**src/rtl/led_pkg.sv**
```systemverilog
// ---------------------------------------------------------------------------
// led_pkg
// Shared definitions for the WS2812B frame scheduler:
//   - sched_state_t : scheduler FSM states
//   - grb_t         : one 24-bit GRB colour word, bit 23 sent first
//   - DEF_*         : default WS2812B bit/latch timings in 40 MHz clock cycles
// ---------------------------------------------------------------------------
package led_pkg;

  typedef enum logic [1:0] {
    IDLE  = 2'd0,
    FETCH = 2'd1,
    SEND  = 2'd2,
    LATCH = 2'd3
  } sched_state_t;

  typedef logic [23:0] grb_t;

  localparam int GRB_BITS      = 24;
  localparam int DEF_T0H       = 16;
  localparam int DEF_T0L       = 34;
  localparam int DEF_T1H       = 32;
  localparam int DEF_T1L       = 18;
  localparam int DEF_RESET_CYC = 2000;

endpackage

```
**src/rtl/led_bit_tx.sv**
```systemverilog
// ---------------------------------------------------------------------------
// led_bit_tx
// Serialises one 24-bit GRB word MSB-first with WS2812B bit timing: each bit
// is TxH cycles high followed by TxL cycles low.
// Ports:
//   clk, reset_n   clock, synchronous active-low reset
//   load           take load_word and start sending it this edge (may coincide
//                  with word_last_low for back-to-back words)
//   load_word      24-bit colour to send
//   word_last_low  high during the last low cycle of the word's final bit
//   dout           serial line
// ---------------------------------------------------------------------------
module led_bit_tx
  import led_pkg::*;
#(
  parameter int T0H = DEF_T0H,
  parameter int T0L = DEF_T0L,
  parameter int T1H = DEF_T1H,
  parameter int T1L = DEF_T1L
) (
  input  logic        clk,
  input  logic        reset_n,
  input  logic        load,
  input  logic [23:0] load_word,
  output logic        word_last_low,
  output logic        dout
);

  localparam int BIT0_LEN = T0H + T0L;
  localparam int BIT1_LEN = T1H + T1L;
  localparam int MAX_LEN  = (BIT0_LEN > BIT1_LEN) ? BIT0_LEN : BIT1_LEN;
  localparam int PH_W     = (MAX_LEN > 1) ? $clog2(MAX_LEN) : 1;

  grb_t            shift_q, shift_d;
  logic [PH_W-1:0] phase_q, phase_d;
  logic [4:0]      bit_q, bit_d;
  logic            active_q, active_d;

  logic            cur_bit;
  logic [PH_W-1:0] high_len;
  logic [PH_W-1:0] last_phase;
  logic            bit_end;

  always_comb begin
    cur_bit       = shift_q[GRB_BITS-1];
    high_len      = cur_bit ? PH_W'(T1H) : PH_W'(T0H);
    last_phase    = cur_bit ? PH_W'(BIT1_LEN - 1) : PH_W'(BIT0_LEN - 1);
    bit_end       = active_q && (phase_q == last_phase);
    word_last_low = bit_end && (bit_q == 5'(GRB_BITS - 1));
    // Line level is a single compare on flopped state, so it is low the
    // cycle after reset and during every idle/fetch/latch cycle.
    dout          = active_q && (phase_q < high_len);

    shift_d  = shift_q;
    phase_d  = phase_q;
    bit_d    = bit_q;
    active_d = active_q;

    if (load) begin
      shift_d  = load_word;
      phase_d  = '0;
      bit_d    = '0;
      active_d = 1'b1;
    end else if (bit_end) begin
      phase_d = '0;
      if (word_last_low) begin
        bit_d    = '0;
        active_d = 1'b0;
      end else begin
        shift_d = {shift_q[GRB_BITS-2:0], 1'b0};
        bit_d   = bit_q + 5'd1;
      end
    end else if (active_q) begin
      phase_d = phase_q + 1'b1;
    end
  end

  always_ff @(posedge clk) begin
    if (!reset_n) begin
      shift_q  <= '0;
      phase_q  <= '0;
      bit_q    <= '0;
      active_q <= 1'b0;
    end else begin
      shift_q  <= shift_d;
      phase_q  <= phase_d;
      bit_q    <= bit_d;
      active_q <= active_d;
    end
  end

endmodule

```
**src/rtl/led_frame_scheduler.sv**
```systemverilog
// ---------------------------------------------------------------------------
// led_frame_scheduler
// Frame controller for a WS2812B matrix: walks every LED in chain order,
// fetches its GRB colour from a row-major frame buffer (one pixel prefetched
// ahead), serialises it through led_bit_tx, then holds the latch gap.
// Ports:
//   clk, reset_n  clock, synchronous active-low reset
//   start         1-cycle pulse, send one frame (ignored while busy)
//   busy          high from the cycle after an accepted start until frame_done
//   frame_done    1-cycle pulse in the last latch-gap cycle
//   pix_req       fetch request, pix_addr stable while high
//   pix_addr      frame-buffer address row*NUM_COLS + col
//   pix_ack       1-cycle acknowledge, pix_data valid with it
//   pix_data      GRB colour
//   datastream    WS2812B serial line
// Configuration macro: LED_SERPENTINE_EN
//   defined   : odd columns are wired bottom-up (snake wiring)
//   undefined : every column wired top-down
// ---------------------------------------------------------------------------
module led_frame_scheduler
  import led_pkg::*;
#(
  parameter int NUM_COLS  = 8,
  parameter int NUM_ROWS  = 8,
  parameter int ADDR_W    = 6,
  parameter int T0H       = DEF_T0H,
  parameter int T0L       = DEF_T0L,
  parameter int T1H       = DEF_T1H,
  parameter int T1L       = DEF_T1L,
  parameter int RESET_CYC = DEF_RESET_CYC
) (
  input  logic              clk,
  input  logic              reset_n,
  input  logic              start,
  output logic              busy,
  output logic              frame_done,
  output logic              pix_req,
  output logic [ADDR_W-1:0] pix_addr,
  input  logic              pix_ack,
  input  logic [23:0]       pix_data,
  output logic              datastream
);

  localparam int NUM_LEDS = NUM_COLS * NUM_ROWS;
  localparam int IDX_W    = (NUM_LEDS > 1) ? $clog2(NUM_LEDS) : 1;
  localparam int LAT_W    = (RESET_CYC > 1) ? $clog2(RESET_CYC) : 1;
  localparam logic [IDX_W-1:0] LAST_IDX = IDX_W'(NUM_LEDS - 1);
  localparam logic [LAT_W-1:0] LAT_END  = LAT_W'(RESET_CYC - 1);

  // Chain index -> frame-buffer address. The chain runs down each column.
  function automatic logic [ADDR_W-1:0] led_addr(input logic [IDX_W-1:0] idx);
    int col;
    int p;
    int row;
    col = int'(idx) / NUM_ROWS;
    p   = int'(idx) % NUM_ROWS;
`ifdef LED_SERPENTINE_EN
    row = (col % 2 == 1) ? (NUM_ROWS - 1 - p) : p;
`else
    row = p;
`endif
    return ADDR_W'(row * NUM_COLS + col);
  endfunction

  sched_state_t      state_q, state_d;
  logic [IDX_W-1:0]  idx_q, idx_d;
  logic              req_q, req_d;
  logic [ADDR_W-1:0] addr_q, addr_d;
  grb_t              buf_q, buf_d;
  logic              buf_full_q, buf_full_d;
  logic [LAT_W-1:0]  lat_q, lat_d;

  logic              tx_load;
  logic [23:0]       tx_word;
  logic              word_last_low;
  logic              ack_ok;
  logic              has_next;

  assign ack_ok   = req_q && pix_ack;     // acks with no request are ignored
  assign has_next = (idx_q != LAST_IDX);

  always_comb begin
    state_d    = state_q;
    idx_d      = idx_q;
    req_d      = req_q;
    addr_d     = addr_q;
    buf_d      = buf_q;
    buf_full_d = buf_full_q;
    lat_d      = lat_q;
    tx_load    = 1'b0;
    tx_word    = buf_q;
    frame_done = 1'b0;

    case (state_q)
      IDLE: begin
        if (start) begin
          state_d = FETCH;
          idx_d   = '0;
          req_d   = 1'b1;
          addr_d  = led_addr('0);
        end
      end

      FETCH: begin
        if (ack_ok) begin
          tx_load = 1'b1;
          tx_word = pix_data;
          req_d   = 1'b0;
          state_d = SEND;
        end
      end

      SEND: begin
        // Prefetch: one outstanding request for idx+1 while the buffer is empty.
        if (ack_ok) begin
          buf_d      = pix_data;
          buf_full_d = 1'b1;
          req_d      = 1'b0;
        end else if (!req_q && !buf_full_q && has_next && !word_last_low) begin
          req_d  = 1'b1;
          addr_d = led_addr(idx_q + 1'b1);
        end

        if (word_last_low) begin
          if (!has_next) begin
            state_d = LATCH;
            lat_d   = '0;
          end else begin
            idx_d = idx_q + 1'b1;
            if (buf_full_q) begin
              tx_load    = 1'b1;
              tx_word    = buf_q;
              buf_full_d = 1'b0;
            end else if (ack_ok) begin
              // Prefetch data landing on the word boundary goes straight out.
              tx_load    = 1'b1;
              tx_word    = pix_data;
              buf_full_d = 1'b0;
            end else if (req_q) begin
              // Keep the pending request as is; FETCH waits for its ack.
              state_d = FETCH;
            end else begin
              state_d = FETCH;
              req_d   = 1'b1;
              addr_d  = led_addr(idx_q + 1'b1);
            end
          end
        end
      end

      LATCH: begin
        if (lat_q == LAT_END) begin
          frame_done = 1'b1;
          state_d    = IDLE;
        end else begin
          lat_d = lat_q + 1'b1;
        end
      end

      default: state_d = IDLE;
    endcase
  end

  always_ff @(posedge clk) begin
    if (!reset_n) begin
      state_q    <= IDLE;
      idx_q      <= '0;
      req_q      <= 1'b0;
      addr_q     <= '0;
      buf_q      <= '0;
      buf_full_q <= 1'b0;
      lat_q      <= '0;
    end else begin
      state_q    <= state_d;
      idx_q      <= idx_d;
      req_q      <= req_d;
      addr_q     <= addr_d;
      buf_q      <= buf_d;
      buf_full_q <= buf_full_d;
      lat_q      <= lat_d;
    end
  end

  assign busy     = (state_q != IDLE) && !frame_done;
  assign pix_req  = req_q;
  assign pix_addr = addr_q;

  led_bit_tx #(
    .T0H(T0H),
    .T0L(T0L),
    .T1H(T1H),
    .T1L(T1L)
  ) u_bit_tx (
    .clk          (clk),
    .reset_n      (reset_n),
    .load         (tx_load),
    .load_word    (tx_word),
    .word_last_low(word_last_low),
    .dout         (datastream)
  );

endmodule

```
**config.mk**
```make
export PLATFORM = asap7
export DESIGN_NAME = led_frame_scheduler
export DESIGN_NICKNAME = d
export VERILOG_FILES = /design/src/rtl/led_pkg.sv /design/src/rtl/led_bit_tx.sv /design/src/rtl/led_frame_scheduler.sv
export SDC_FILE = /design/constraint.sdc
export NUM_CORES = 1
export LEC_CHECK = 0
export ABC_AREA = 0
export BUFFER_PORTS_ARGS = -buffer_cell BUFx2_ASAP7_75t_R
export CAP_MARGIN = 15
export CORE_MARGIN = 2
export CORE_UTILIZATION = 55
export CORNER = TC
export DETAILED_ROUTE_END_ITERATION = 7
export MAX_ROUTING_LAYER = M5
export PLACE_DENSITY = 0.86
export SLEW_MARGIN = 10
export SYNTH_ARGS = -nofsm -noshare
export SYNTH_HDL_FRONTEND = slang
export SYNTH_HIERARCHICAL = 1
export SYNTH_MINIMUM_KEEP_SIZE = 0
export SYNTH_SLANG_ARGS = --single-unit
```
**constraint.sdc**
```tcl
# times in ps, capacitances in fF
create_clock -name clk -period 540 [get_ports clk]
set_input_delay 108 -clock clk [delete_from_list [all_inputs] [get_ports clk]]
set_output_delay 108 -clock clk [all_outputs]
set_load 0.5 [all_outputs]
```
# Word level (Yosys, flattened, before mapping)
# Index checks and enable logic that the tools add are counted.
# W data, S select, Z words.
[word_totals] regBits=87 latchBits=0 ram_bits=0 mem_bits_ro=0 inputBits=28 out_inout_bits=10 word_cells=122 n_memories=0
[op_classes] add_sub_neg=5 mul=0 div_mod_pow=0 n_lt_le_gt_ge=1 n_eq_ne=17 shift=0 n_mux=59 bitwise_logic=1 n_reduce_logical=28
[ops] cell="$mux W24" n=7
[ops] cell="$mux W6" n=11
[ops] cell="$pmux W24 S2" n=1
[ops] cell="$mux W11" n=3
[ops] cell="$pmux W6 S2" n=2
[ops] cell="$mux W1" n=23
[ops] cell="$pmux W11 S2" n=1
[ops] cell="$ne A2 B2 Y1 const B" n=8
[ops] cell="$mux W2" n=7
[ops] cell="$add A6 B1 Y6 const B" n=2
[ops] cell="$add A11 B1 Y11 const B" n=1
[ops] cell="$eq A11 B11 Y1 const B" n=1
[ops] cell="$reduce_bool A2 Y1" n=5
[ops] cell="$logic_and A1 B1 Y1" n=8
[ops] cell="$pmux W2 S4" n=1
[ops] cell="$reduce_and A4 Y1" n=2
[ops] cell="$add A6 B3 Y6" n=1
[ops] cell="$eq A6 B6 Y1 const B" n=1
[ops] cell="$lt A6 B6 Y1" n=1
[ops] cell="$ne A3 B3 Y1 const B" n=2
[ops] cell="$ne A6 B6 Y1 const B" n=1
[ops] cell="$reduce_and A2 Y1" n=3
[ops] cell="$reduce_and A6 Y1" n=1
[ops] cell="$add A5 B1 Y5 const B" n=1
[ops] cell="other kinds (13)" n=17

# Logic depth before layout (Yosys ltp)
# Gate-level depths: netlist of the first run.
[depth] depth_word=13 mapped_depth=14

# Cells and area by module
# The synthesis of the first run kept the hierarchy.
[modules_own_cells] module="led_frame_scheduler" n_inst=1 cells_per_inst=362 area_each_um2=42.122 seq_area_each_um2=14.872
[modules_own_cells] module="led_bit_tx" n_inst=1 cells_per_inst=242 area_each_um2=29.874 seq_area_each_um2=10.498

# Least setup slack after synthesis of the first run
# Ideal clock, no wire load.
[synth_timing] kind="register to register" start="register u_bit_tx.active_q" end="register u_bit_tx.phase_q[5]" setup_time_ps=5.4 arrival_ps=452.2 required_time_ps=534.6 path_slack_ps=82.5 stages_incl_launch_ff=15 path_buffers=4 period_less_slack_ps=457.5 path_cell_list="DFFHQNx1 > OR2x2 > OR5x1 > BUFx6f > BUFx6f > OR4x1 > INVx1 > OA21x2 > AO32x1 > BUFx2 > INVx1 > BUFx2 > AND2x2 > AND2x2 > AND2x2"
[synth_via] elab_chain_len=5
[synth_lines] element="from (decl)" line="led_bit_tx.sv:37" text="logic active_q, active_d;"
[synth_lines] element="from (signal assigned)" line="led_bit_tx.sv:88" text="active_q <= active_d;"
[synth_lines] element="$logic_and A1 B1 Y1" line="led_bit_tx.sv:48" text="bit_end = active_q && (phase_q == last_phase);"
[synth_lines] element="$logic_and A1 B1 Y1" line="led_bit_tx.sv:49" text="word_last_low = bit_end && (bit_q == 5'(GRB_BITS - 1));"
[synth_lines] element="named net word_last_low" line="led_frame_scheduler.sv:75" text="logic word_last_low;"
[synth_lines] element="$mux W1" line="led_frame_scheduler.sv:124" text="if (word_last_low) begin"
[synth_lines] element="$pmux W1 S2" line="led_frame_scheduler.sv:94" text="case (state_q)"
[synth_lines] element="named net tx_load" line="led_frame_scheduler.sv:73" text="logic tx_load;"
[synth_lines] element="$reduce_or A3 Y1 (no source line)"
[synth_lines] element="to (signal assigned)" line="led_bit_tx.sv:86" text="phase_q <= phase_d;"
[synth_lines] element="to (decl)" line="led_bit_tx.sv:35" text="logic [PH_W-1:0] phase_q, phase_d;"
# The timed path passes the listed nets, and every way through them passes these cells.
# A chain may end at the register's enable or synchronous reset.

# Final worst setup path of the first run
[layout_timing] start="register u_bit_tx.active_q" end="register u_bit_tx.shift_q[9]"
[layout_via] elab_cells_between_ends=10 classes_between="1 x eq/ne; 5 x mux; 4 x reduce/logical"
[layout_rtl] element="$logic_and A1 B1 Y1" line="led_bit_tx.sv:48"
[layout_rtl] element="$logic_and A1 B1 Y1" line="led_bit_tx.sv:49"
[layout_rtl] element="named net word_last_low" line="led_frame_scheduler.sv:75"
[layout_rtl] element="$mux W24" line="led_frame_scheduler.sv:124"
[layout_rtl] element="$pmux W24 S2" line="led_frame_scheduler.sv:94"
[layout_rtl] element="named net tx_word[9]" line="led_frame_scheduler.sv:74" text="logic [23:0] tx_word;"
[layout_rtl] element="$mux W24" line="led_bit_tx.sv:59" text="if (load) begin"
[layout_rtl] element="to (signal assigned)" line="led_bit_tx.sv:85" text="shift_q <= shift_d;"
[layout_rtl] element="to (decl)" line="led_bit_tx.sv:34" text="grb_t shift_q, shift_d;"
# The timed path passes the listed nets, and every way through them passes these cells.

==> impl_results.md, run 1 <==
* Share of cells above drive strength 1 at 31.0%
* Core area at around 130 um^2
* Post-Syn Instances at 604
* First-pass GRT wire length at around 2200 um
* CP max FO at 25
* Ant diodes at 0
* Number of global-route vias before repair at 4755
* Total gr overflow at 0
* Yosys warns at 33
* CTS tree: done
* Final setup viols at 0
* Combinational Power Share at 28.2%
* Clock network fraction of design power at 25.2%
* DRC viols at 0
* Required @ worst endpoint at ~600 ps
* Initial DRC count at 83
* Period utilization at 92.3%
* Synthesized area at 72.0 um^2
* CTS Hold Bufs at 0
* Die height at 15.4 um
* RSZ-0062 raised after global routing: no
* CP Launch Point: u_bit_tx/active_q
* Mean Syn Cell Area at 0.119 um^2
* Area of the multi-input gates at 39.4 um^2
* Routed wl M4 at 135 um
* M3 wire len at 664 um
* Setup CP Type: register to register
* Via count at 5283
* Async set-reset flop share out of synthesis at 0%
* Port Buffer Count at 37
* H-tree depth at 3
* P&R area growth vs syn at 5.04%
* Worst skew pair latency at around 65 ps
* FF/Latch Area at approximately 25 um^2
* Final Critical Period at ~500 ps
* Seq/Total Area, Yosys at 35.2%
* Gr usage total at 8.67%
* Max Clk Rate at 2010 MHz
* Post-CTS Setup Repair Bufs at 0
* Critical Path End: u_bit_tx/shift_q[9]
* Transition time of the tightest slew-check pin at 200 ps
* DR pass1 iterations at 4
* Worst vdd ir at 1.89 mV
* GP Congestion at 0.584
* Net Count, Synth at approximately 630
* M2 wire length at 485 um
* Fillers at 617
* HP Class: register to register
* Pre-CTS WS at 49.6 ps
* Layout Skew at 3.81 ps
* # rows at 41
* # nets final at 637
* Distinct cell type count after synthesis at 33
* FF+latch count, synth at 87
* Vias/cell at 7.60
* Reg power frac at 46.6%
* Die area at approximately 240 um^2
* Commonest non-fill, non-tap cell in the layout: DFFHQNx1
* Relative slew slack at 37.5%
* Sw Share at between 30% and 40%
* Leak at approximately 0.074 uW
* Worst Path Arrival at 559 ps
* IO Pins at 38
* Final hold vios at 0
* Synth Flop Type: DFFHQNx1
* Dpl hpwl at 899 um
* Final Worst Setup Slack at 41.5 ps
* TNS Setup at 0 ps
* Commonest non-fill, non-tap cells in the layout: 87 x DFFHQNx1, 79 x INVx1, 68 x AND3x1, 62 x AO21x1, 50 x OA211x2
* Largest net degree at the start of global routing at 65
* R2R setup slack at 41 ps
* Status: finished, final reports clean
* R2R cell count at 10
* Pins over their slew limit at 0
* WL/cell at 1.91 um
* Initial Utilization at 57.4%
* Clock-pin transition on the worst setup and hold timing paths at 26 ps
* Die Wd at around 15 um
* CP startpoint kind: register
* CTS max path bufs at 2
* Power Dens Cells at 6500 nW/um^2
* Clock Tree Root: BUFx4
* Sw Pwr at 159 uW
* Internal power at 332 uW
* # clock sinks at 87
* Post-route ant nets at 0
* Max Cap Viol at 0
* Critical R2R Launch: u_bit_tx/active_q
* Worst setup EP type: register
* Routed Wire Length at approximately 1300 um
* Total CTS buffers at 9
* PostCTS Resize Cnt at 0
* Power, Total at 492 uW
* Reg-to-reg endpoint: u_bit_tx/shift_q[9]
## metal layers
metal / GRT usage, % / share of wire (%)
M6: - / 0
M5: 2.03 / 3.0
M7: - / 0
M2: 14.3 / 37
M4: 2.75 / 10
M3: 13.3 / 50
## logic make-up after synthesis
group | count (synthesis) | synth area share (%)
XOR/XNOR | 5 | 1.11
flip-flops | 87 | 35.2
buffers and inverters | 127 | 9.98
AND/OR/NAND/NOR | 210 | 27.3
AO/OA/AOI/OAI | 175 | 26.3
## how the worst min path moves through the flow
| stage | startpoint | end | depth (start not counted) |
|---|---|---|---|
| finish | u_bit_tx/shift_q[10] | u_bit_tx/shift_q[10] | 1 |
| global route | u_bit_tx/shift_q[10] | u_bit_tx/shift_q[10] | 1 |
| CTS | u_bit_tx/shift_q[10] | u_bit_tx/shift_q[10] | 1 |
| detailed placement | u_bit_tx/shift_q[10] | u_bit_tx/shift_q[10] | 1 |
| global placement | u_bit_tx/shift_q[10] | u_bit_tx/shift_q[10] | 1 |
| floorplan | u_bit_tx/shift_q[10] | u_bit_tx/shift_q[10] | 1 |
## layout make-up
| cell class | count | share of cell area [%] |
|---|---|---|
| clock inverter | 1 | 0.0964 |
| tap | 82 | 3.16 |
| clock buffer | 14 | 2.33 |
| timing repair buffer | 42 | 4.14 |
| multi-input combinational | 390 | 52.1 |
| inverter | 79 | 4.57 |
| sequential | 87 | 33.5 |
## synthesized netlist by cell type (2+ instances only)
cell      count  area share [%]
AND3x1       68             8.3
NOR3x1        3            0.67
AND2x2       32             3.9
OA211x2      50             8.1
XNOR2x2       3            0.67
BUFx2        44             4.5
NAND2x1      19             2.3
AND4x1       24             3.4
OR2x2        11             1.3
DFFHQNx1     87              35
AOI221x1      2            0.57
AO21x1       62             7.5
NOR2x1       13             1.6
OR3x1        21             2.6
OR5x1         5            0.81
AO32x1        2            0.32
AO211x2       4             1.3
INVx1        79             4.8
AND5x1        4            0.65
OR4x1         6            0.85
OAI21x1      12             1.9
AO21x2        2            0.28
AOI21x1      14             2.3
OA21x2       25             3.5
BUFx6f        3            0.61
XOR2x2        2            0.45
## metrics by stage
stage / area (um^2) / std cells / hold slack, ps / util [%]
after floorplan: 72.0 / 604 / 54.9 / -
after global placement: 73.8 / 680 / 56.6 / 58.8
after global routing: 75.6 / 695 / 59.6 / 60.2
after CTS: 75.6 / 695 / 57.1 / 60.2
after detailed placement: 73.8 / 680 / 56.8 / 58.8
final: 75.6 / 695 / 56.7 / 60.2
## power groups by stage
stage          Combinational [uW]  Sequential [uW]  Clock [uW]
6_report                      139              229         124
2_1_floorplan                 130              233           0
3_5_place_dp                  138              237           0
4_1_cts                       138              229         124
3_3_place_gp                  136              237           0
5_1_grt                       145              230         130
## critical path: stages (launching register included)
cell,delay (ps)
DFFHQNx1,73
OR2x2,35
OR5x1,51
OR4x1,44
INVx1,19
OA21x2,30
AO21x2,57
NAND2x1,81
AO21x1,42
AO21x1,21
OA211x2,31
## flip-flops by register name, summed over array words and instances (netlist names)
| register | count |
|---|---|
| u_bit_tx/phase_q | 6 |
| pix_addr | 6 |
| state_q | 2 |
| pix_req | 1 |
| buf_q | 24 |
| buf_full_q | 1 |
| lat_q | 11 |
| idx_q | 6 |
| u_bit_tx/active_q | 1 |
| u_bit_tx/bit_q | 5 |
| u_bit_tx/shift_q | 24 |
No activity file was read; power rests on OpenSTA's default activity.
==> run 2: changes to the inputs <==
--- a/config.mk
+++ b/config.mk
@@ -8,12 +8,15 @@
 export ABC_AREA = 0
 export BUFFER_PORTS_ARGS = -buffer_cell BUFx2_ASAP7_75t_R
 export CAP_MARGIN = 15
+export CELL_PAD_IN_SITES_DETAIL_PLACEMENT = 1
+export CELL_PAD_IN_SITES_GLOBAL_PLACEMENT = 1
 export CORE_MARGIN = 2
-export CORE_UTILIZATION = 55
+export CORE_UTILIZATION = 48
 export CORNER = TC
 export DETAILED_ROUTE_END_ITERATION = 7
+export HOLD_SLACK_MARGIN = 15.0
 export MAX_ROUTING_LAYER = M5
-export PLACE_DENSITY = 0.86
+export PLACE_DENSITY = 0.93
 export SLEW_MARGIN = 10
 export SYNTH_ARGS = -nofsm -noshare
 export SYNTH_HDL_FRONTEND = slang
==> run 2 against run 1 <==
Net effect: non-clock buffer count stayed put; sequential power hardly changed; first-iteration DRC count is 110% higher; critical path depth stayed put; wire length is 12% higher; fmax is 0.82% lower; global-route usage is 0.33 points higher; sequential cell count stayed put; power is 3.4% higher; via count is 0.28% lower; combinational power hardly changed; critical endpoint unchanged.
==> impl_results.md, run 2 (synthesis results as in run 1) <==
* Sw Pwr at 163 uW
* Most common cell on crit path: AO21x1
* Relative slew slack at 28.1%
* Die Wd at 16.2 um
* Initial DRC count at 178
* Clock Tree Root: BUFx4
* Commonest non-fill, non-tap cells in the layout: 87 x DFFHQNx1, 79 x INVx1, 68 x AND3x1, 62 x AO21x1, 50 x OA211x2
* Max Clk Rate at 1990 MHz
* Final instance area at 76.1 um^2
* Biggest regs: buf_q: 24 flops, u_bit_tx/shift_q: 24 flops, lat_q: 11 flops
* DR pass1 iterations at 4
* TNS Setup at 0 ps
* # clock sinks at between 80 and 90
* Internal power at 346 uW
* Layout Skew at 4.91 ps
* CP max stage delay at around 83 ps
* IO Pins at 38
* CTS tree: done
* Crit path max-delay family: simple AND/OR/NAND/NOR gates
* Worst skew pair latency at 66 ps
* Pins over their slew limit at 0
* WL/cell at 2.11 um
* Post-route ant nets at 0
* Period utilization at 93.1%
* Core area at roughly 140 um^2
* Total gr overflow at 0
* Dpl hpwl at 999 um
* Final hold vios at 0
* Reg power frac at 45.0%
* Slowest CP cell: NAND2x1
* CP max FO at 25
* Largest net degree at the start of global routing at 69
* Share of cells above drive strength 1 at roughly 31%
* Area after DPL at approximately 74 um^2
* Leak at 0.0749 uW
* H-tree depth at 3
* Commonest non-fill, non-tap cell in the layout: DFFHQNx1
* CP startpoint kind: register
* Required @ worst endpoint at 601 ps
* Clock-pin transition on the worst setup and hold timing paths at 26 ps
* Worst vdd ir at ~2.1 mV
* Clock network fraction of design power at 27.3%
* Routed Wire Length at 1480 um
* Cell chain of the critical path: OR2x2 -> OR5x1 -> OR4x1 -> INVx1 -> OA21x2 -> AO21x2 -> NAND2x1 -> AO21x1 -> AO21x1 -> OA211x2
* Die height at 16.2 um
* Number of global-route vias before repair at 5203
* Max Cap Viol at 0
* Worst Path Arrival at 563 ps
* Die area at around 260 um^2
* CTS Hold Bufs at 0
* RSZ-0062 raised after global routing: no
* CTS max path bufs at 2
* Initial Utilization at 49.9%
* # rows at 44
* First-pass GRT wire length at 2450 um
* Via count at 5268
* PostCTS Resize Cnt at 0
* Ant diodes at 0
* HP Class: register to register
* Power Dens Cells at 6680 nW/um^2
* Buf/Inv on CP at 1
* # nets final at around 640
* Sw Share at between 30% and 40%
* Total CTS buffers at 9
* DRC viols at 0
* GP Congestion at between 0.5 and 0.6
* P&R area growth vs syn at 5.67%
* Final Critical Period at 503 ps
* Worst setup EP type: register
* Setup CP Type: register to register
* Port Buffer Count at 37
* Combinational Power Share at 27.7%
* Vias/cell at approximately 7.5
* Post-CTS Setup Repair Bufs at 0
* Final setup viols at 0
* Gr usage total at about 9%
* Transition time of the tightest slew-check pin at 230 ps
* Status: finished, final reports clean
run 2: changes by cell type in the layout (fill, tap and decap cells not counted), sizes merged:
| cell | before | now |
|---|---|---|
| INV | 80 | 79 |
| BUF | 56 | 57 |
run 2: cell type report:
class                           count  area [um^2]
Clock buffer                       15         2.11
Timing Repair Buffer               42         3.13
Multi-Input combinational cell    390         39.4
Inverter                           79         3.46
Fill cell                        1036         68.3
Sequential cell                    87         25.4
Tap cell                           88         2.57
run 2: per-layer routing:
layer,wire length (um),global-route usage (%),up-vias
M1,-,-,2122
M2,559,14.1,2890
M3,771,14.7,216
M4,110,2.44,40
M5,42,2.06,0
M6,0,-,0
M7,0,-,-
run 2: power groups by stage:
stage	logic, uW	clock network (uW)	registers (uW)
floorplan	130	0	233
global route	147	146	230
finish	141	139	229
detailed placement	140	0	237
global placement	137	0	237
CTS	140	140	229
run 2: worst reg2reg max path, stage by stage, from the launching register on:
cell      delay [ps]
DFFHQNx1          73
OR2x2             36
OR5x1             52
OR4x1             46
INVx1             21
OA21x2            30
AO21x2            59
NAND2x1           86
AO21x1            45
AO21x1            20
OA211x2           31
run 2: worst paths after layout:
path	startpoint	endpoint	slack (ps)	cells after the start
max	u_bit_tx/active_q	u_bit_tx/shift_q[9]	37	10
min	u_bit_tx/shift_q[13]	u_bit_tx/shift_q[13]	57	1
max reg2reg	u_bit_tx/active_q	u_bit_tx/shift_q[9]	37	10
min reg2reg	u_bit_tx/shift_q[13]	u_bit_tx/shift_q[13]	57	1
run 2: stage by stage:
step	utilization [%]	hold slack (ps)	worst slack, ps	power (uW)	cells
global route	52.7	60.1	22.3	523	701
CTS	52.7	57.7	44.7	509	701
global placement	51.2	56.5	57.1	374	686
floorplan	-	54.9	82.5	363	604
detailed placement	51.2	57.4	47.6	377	686
finish	52.7	57.3	37.3	508	701
==> run 3: changes to the inputs <==
--- a/config.mk
+++ b/config.mk
@@ -5,18 +5,18 @@
 export SDC_FILE = /design/constraint.sdc
 export NUM_CORES = 1
 export LEC_CHECK = 0
-export ABC_AREA = 0
+export ABC_AREA = 1
 export BUFFER_PORTS_ARGS = -buffer_cell BUFx2_ASAP7_75t_R
 export CAP_MARGIN = 15
 export CELL_PAD_IN_SITES_DETAIL_PLACEMENT = 1
 export CELL_PAD_IN_SITES_GLOBAL_PLACEMENT = 1
 export CORE_MARGIN = 2
-export CORE_UTILIZATION = 48
+export CORE_UTILIZATION = 49
 export CORNER = TC
 export DETAILED_ROUTE_END_ITERATION = 7
 export HOLD_SLACK_MARGIN = 15.0
 export MAX_ROUTING_LAYER = M5
-export PLACE_DENSITY = 0.93
+export PLACE_DENSITY = 0.94
 export SLEW_MARGIN = 10
 export SYNTH_ARGS = -nofsm -noshare
 export SYNTH_HDL_FRONTEND = slang
==> run 3 against run 2 <==
Net effect: worst setup slack improved by 59 ps; final cell count increased by 22%; area after synthesis increased by 20%; combinational power increased by 140%; register-to-register slack improved by 59 ps; global-route usage increased by 0.58 points; sequential power increased by 14%; synthesized cell count increased by 22%; critical path depth increased by 1; count of clock-buffer cells in the layout decreased by 3; clock skew decreased by 0.17 ps; fmax increased by 13%; critical endpoint is now u_bit_tx/shift_q[5].
==> impl_results.md, run 3 <==
* Simple-gate portion of the synthesized area at 33.4%
* Final setup viols at 0
* GP Congestion at 0.591
* Commonest non-fill, non-tap cells in the layout: 119 x NAND2x1, 87 x INVx1, 87 x DFFHQNx1, 63 x NOR2x1, 59 x AO21x1
* HP Class: register to register
* Clock Tree Root: BUFx4
* Synth area leaders: DFFHQNx1 29%, NAND2x1 12%, AOI21x1 7.8%
* Worst skew pair latency at 67 ps
* Total gr overflow at 0
* P&R area growth vs syn at 4.77%
* Mean Syn Cell Area at 0.117 um^2
* # nets final at 782
* Most frequent cell after synthesis: NAND2x1
* Final hold vios at 0
* Total CTS buffers at 9
* Number of global-route vias before repair at approximately 5800
* Die Wd at between 15 and 20 um
* Post-CTS Setup Repair Bufs at 0
* Largest family of logic cells by synthesized area: simple AND/OR/NAND/NOR gates
* Post-route ant nets at 0
* Clock network fraction of design power at 15.9%
* Seq/Total Area, Yosys at 29.3%
* Vias/cell at 6.96
* DRC viols at 0
* Max Cap Viol at 0
* FF+latch count, synth at slightly below 90
* Relative slew slack at 30.0%
* Synth top area share at roughly 30%
* # clock sinks at between 80 and 90
* Gr usage total at 9.58%
* Internal power at about 410 uW
* H-tree depth at 3
* Share of cells above drive strength 1 at 23.6%
* Routed Wire Length at 1790 um
* # rows at between 40 and 50
* Synthesized area at 86.5 um^2
* Worst vdd ir at 2.90 mV
* XOR/XNOR Fraction of Synth Area at less than 1%
* Top post-synthesis cells by count: 119 x NAND2x1, 87 x DFFHQNx1, 87 x INVx1, 63 x NOR2x1, 59 x AO21x1
* Initial DRC count at 147
* Combinational Power Share at between 40% and 50%
* CP startpoint kind: register
* Ant diodes at 0
* Fin util at 52.9%
* CTS tree: done
* Required @ worst endpoint at slightly below 600 ps
* Max Clk Rate at ~2300 MHz
* Die height at 17.3 um
* Via count at 5933
* RSZ-0062 raised after global routing: no
* WL/cell at 2.09 um
* Synth area leader: DFFHQNx1
* Clock-pin transition on the worst setup and hold timing paths at 26 ps
* Power Dens Cells at 7850 nW/um^2
* Port Buffer Count at 37
* Transition time of the tightest slew-check pin at around 220 ps
* Initial Utilization at 50.5%
* Core area at 171 um^2
* DR pass1 iterations at 4
* Worst Path Arrival at 495 ps
* Worst setup EP type: register
* Die area at 299 um^2
* Distinct cell type count after synthesis at 28
* Adder-Cell Fraction of Synth Area at 0%
* Net Count, Synth at between 700 and 800
* Async set-reset flop share out of synthesis at 0%
* Final Critical Period at 444 ps
* Setup CP Type: register to register
* CTS Hold Bufs at 0
* First-pass GRT wire length at 2910 um
* Synth Flop Type: DFFHQNx1
* Sw Pwr at 300 uW
* Largest net degree at the start of global routing at 50
* Post-Syn Instances at 737
* Layout Skew at 4.74 ps
* Leak at ~0.082 uW
* Dpl hpwl at 1300 um
* CP max FO at a little under 50
* Complex-gate fraction of the synthesized area at 26.7%
* Reg power frac at 36.6%
* Sw Share at 42.2%
* PostCTS Resize Cnt at 0
* Yosys warns at 33
* Commonest non-fill, non-tap cell in the layout: NAND2x1
* Status: finished, final reports clean
* CTS max path bufs at 2
* Pins over their slew limit at 0
* Biggest regs: buf_q: 24 flops, u_bit_tx/shift_q: 24 flops, lat_q: 11 flops
* IO Pins at 38
* Period utilization at 82.1%
* TNS Setup at 0 ps
==> run 3: changes by cell type after synthesis, moves of 24 or more <==
cell / delta
OA21x2: +30
AND2x2: -24
NAND2x2: +31
OA211x2: -49
NAND2x1: +100
AOI21x1: +44
NOR2x1: +50
AND4x1: -24
OAI21x1: +31
AND3x1: -34
==> run 3: worst max-delay path, stage by stage (launching register included) <==
cell,delay [ps]
DFFHQNx1,76
NOR2x2,29
NAND2x2,23
NOR2x2,21
NAND2x1,31
NOR2x1,35
AO32x2,52
BUFx6f,34
AOI21x1,26
BUFx3,52
NAND2x1,20
AOI21x1,14
==> run 3: power by group through the flow <==
| stage | Clock [uW] | Sequential, uW | Combinational, uW |
|---|---|---|---|
| 6_report | 113 | 261 | 338 |
| 2_1_floorplan | 0 | 264 | 317 |
| 3_3_place_gp | 0 | 269 | 330 |
| 5_1_grt | 120 | 262 | 356 |
| 4_1_cts | 114 | 261 | 339 |
| 3_5_place_dp | 0 | 270 | 337 |
==> run 3: cell families (layout without fill, tap and decap cells) <==
group	after synthesis	after routing
and+or+nand+nor	287	287
AOI/OAI and AO/OA	219	219
buffers and inverters	139	159
DFF	87	87
xor gates and xnor gates	5	5
==> run 3: metal layers <==
layer	share of wire (%)	GRT usage [%]	wire, um
M7	0	-	0
M6	0	-	0
M5	3.0	2.20	54
M4	7.3	1.83	131
M3	52	15.8	925
M2	38	15.7	673
==> run 3: area by class of cell <==
class	count	area, um^2
flip-flops and latches	87	25.4
multi-input cells	511	52.8
fillers	1276	80.8
clock buffers	12	1.36
inverters	97	4.43
clock inverters	2	0.175
repair buffers	48	3.72
well taps	96	2.80
==> run 3: path summary, 6_finish.rpt <==
kind                          start  slack (ps)  depth (start not counted)                  end
setup reg to reg  u_bit_tx/active_q          96                         11  u_bit_tx/shift_q[5]
hold reg to reg            idx_q[3]          59                          1             idx_q[3]
setup / recovery  u_bit_tx/active_q          96                         11  u_bit_tx/shift_q[5]
hold / removal             idx_q[3]          59                          1             idx_q[3]
==> run 3: metrics by stage <==
step	area [um^2]	total power [uW]	hold slack, ps	instances	setup WS (ps)
2_1_floorplan	86.5	581	56.3	737	135
3_3_place_gp	89.1	599	57.9	839	112
3_5_place_dp	89.1	607	59.6	839	99.1
4_1_cts	90.7	713	59.3	853	95.0
5_1_grt	90.7	738	61.1	853	77.6
6_report	90.7	712	58.9	853	96.4
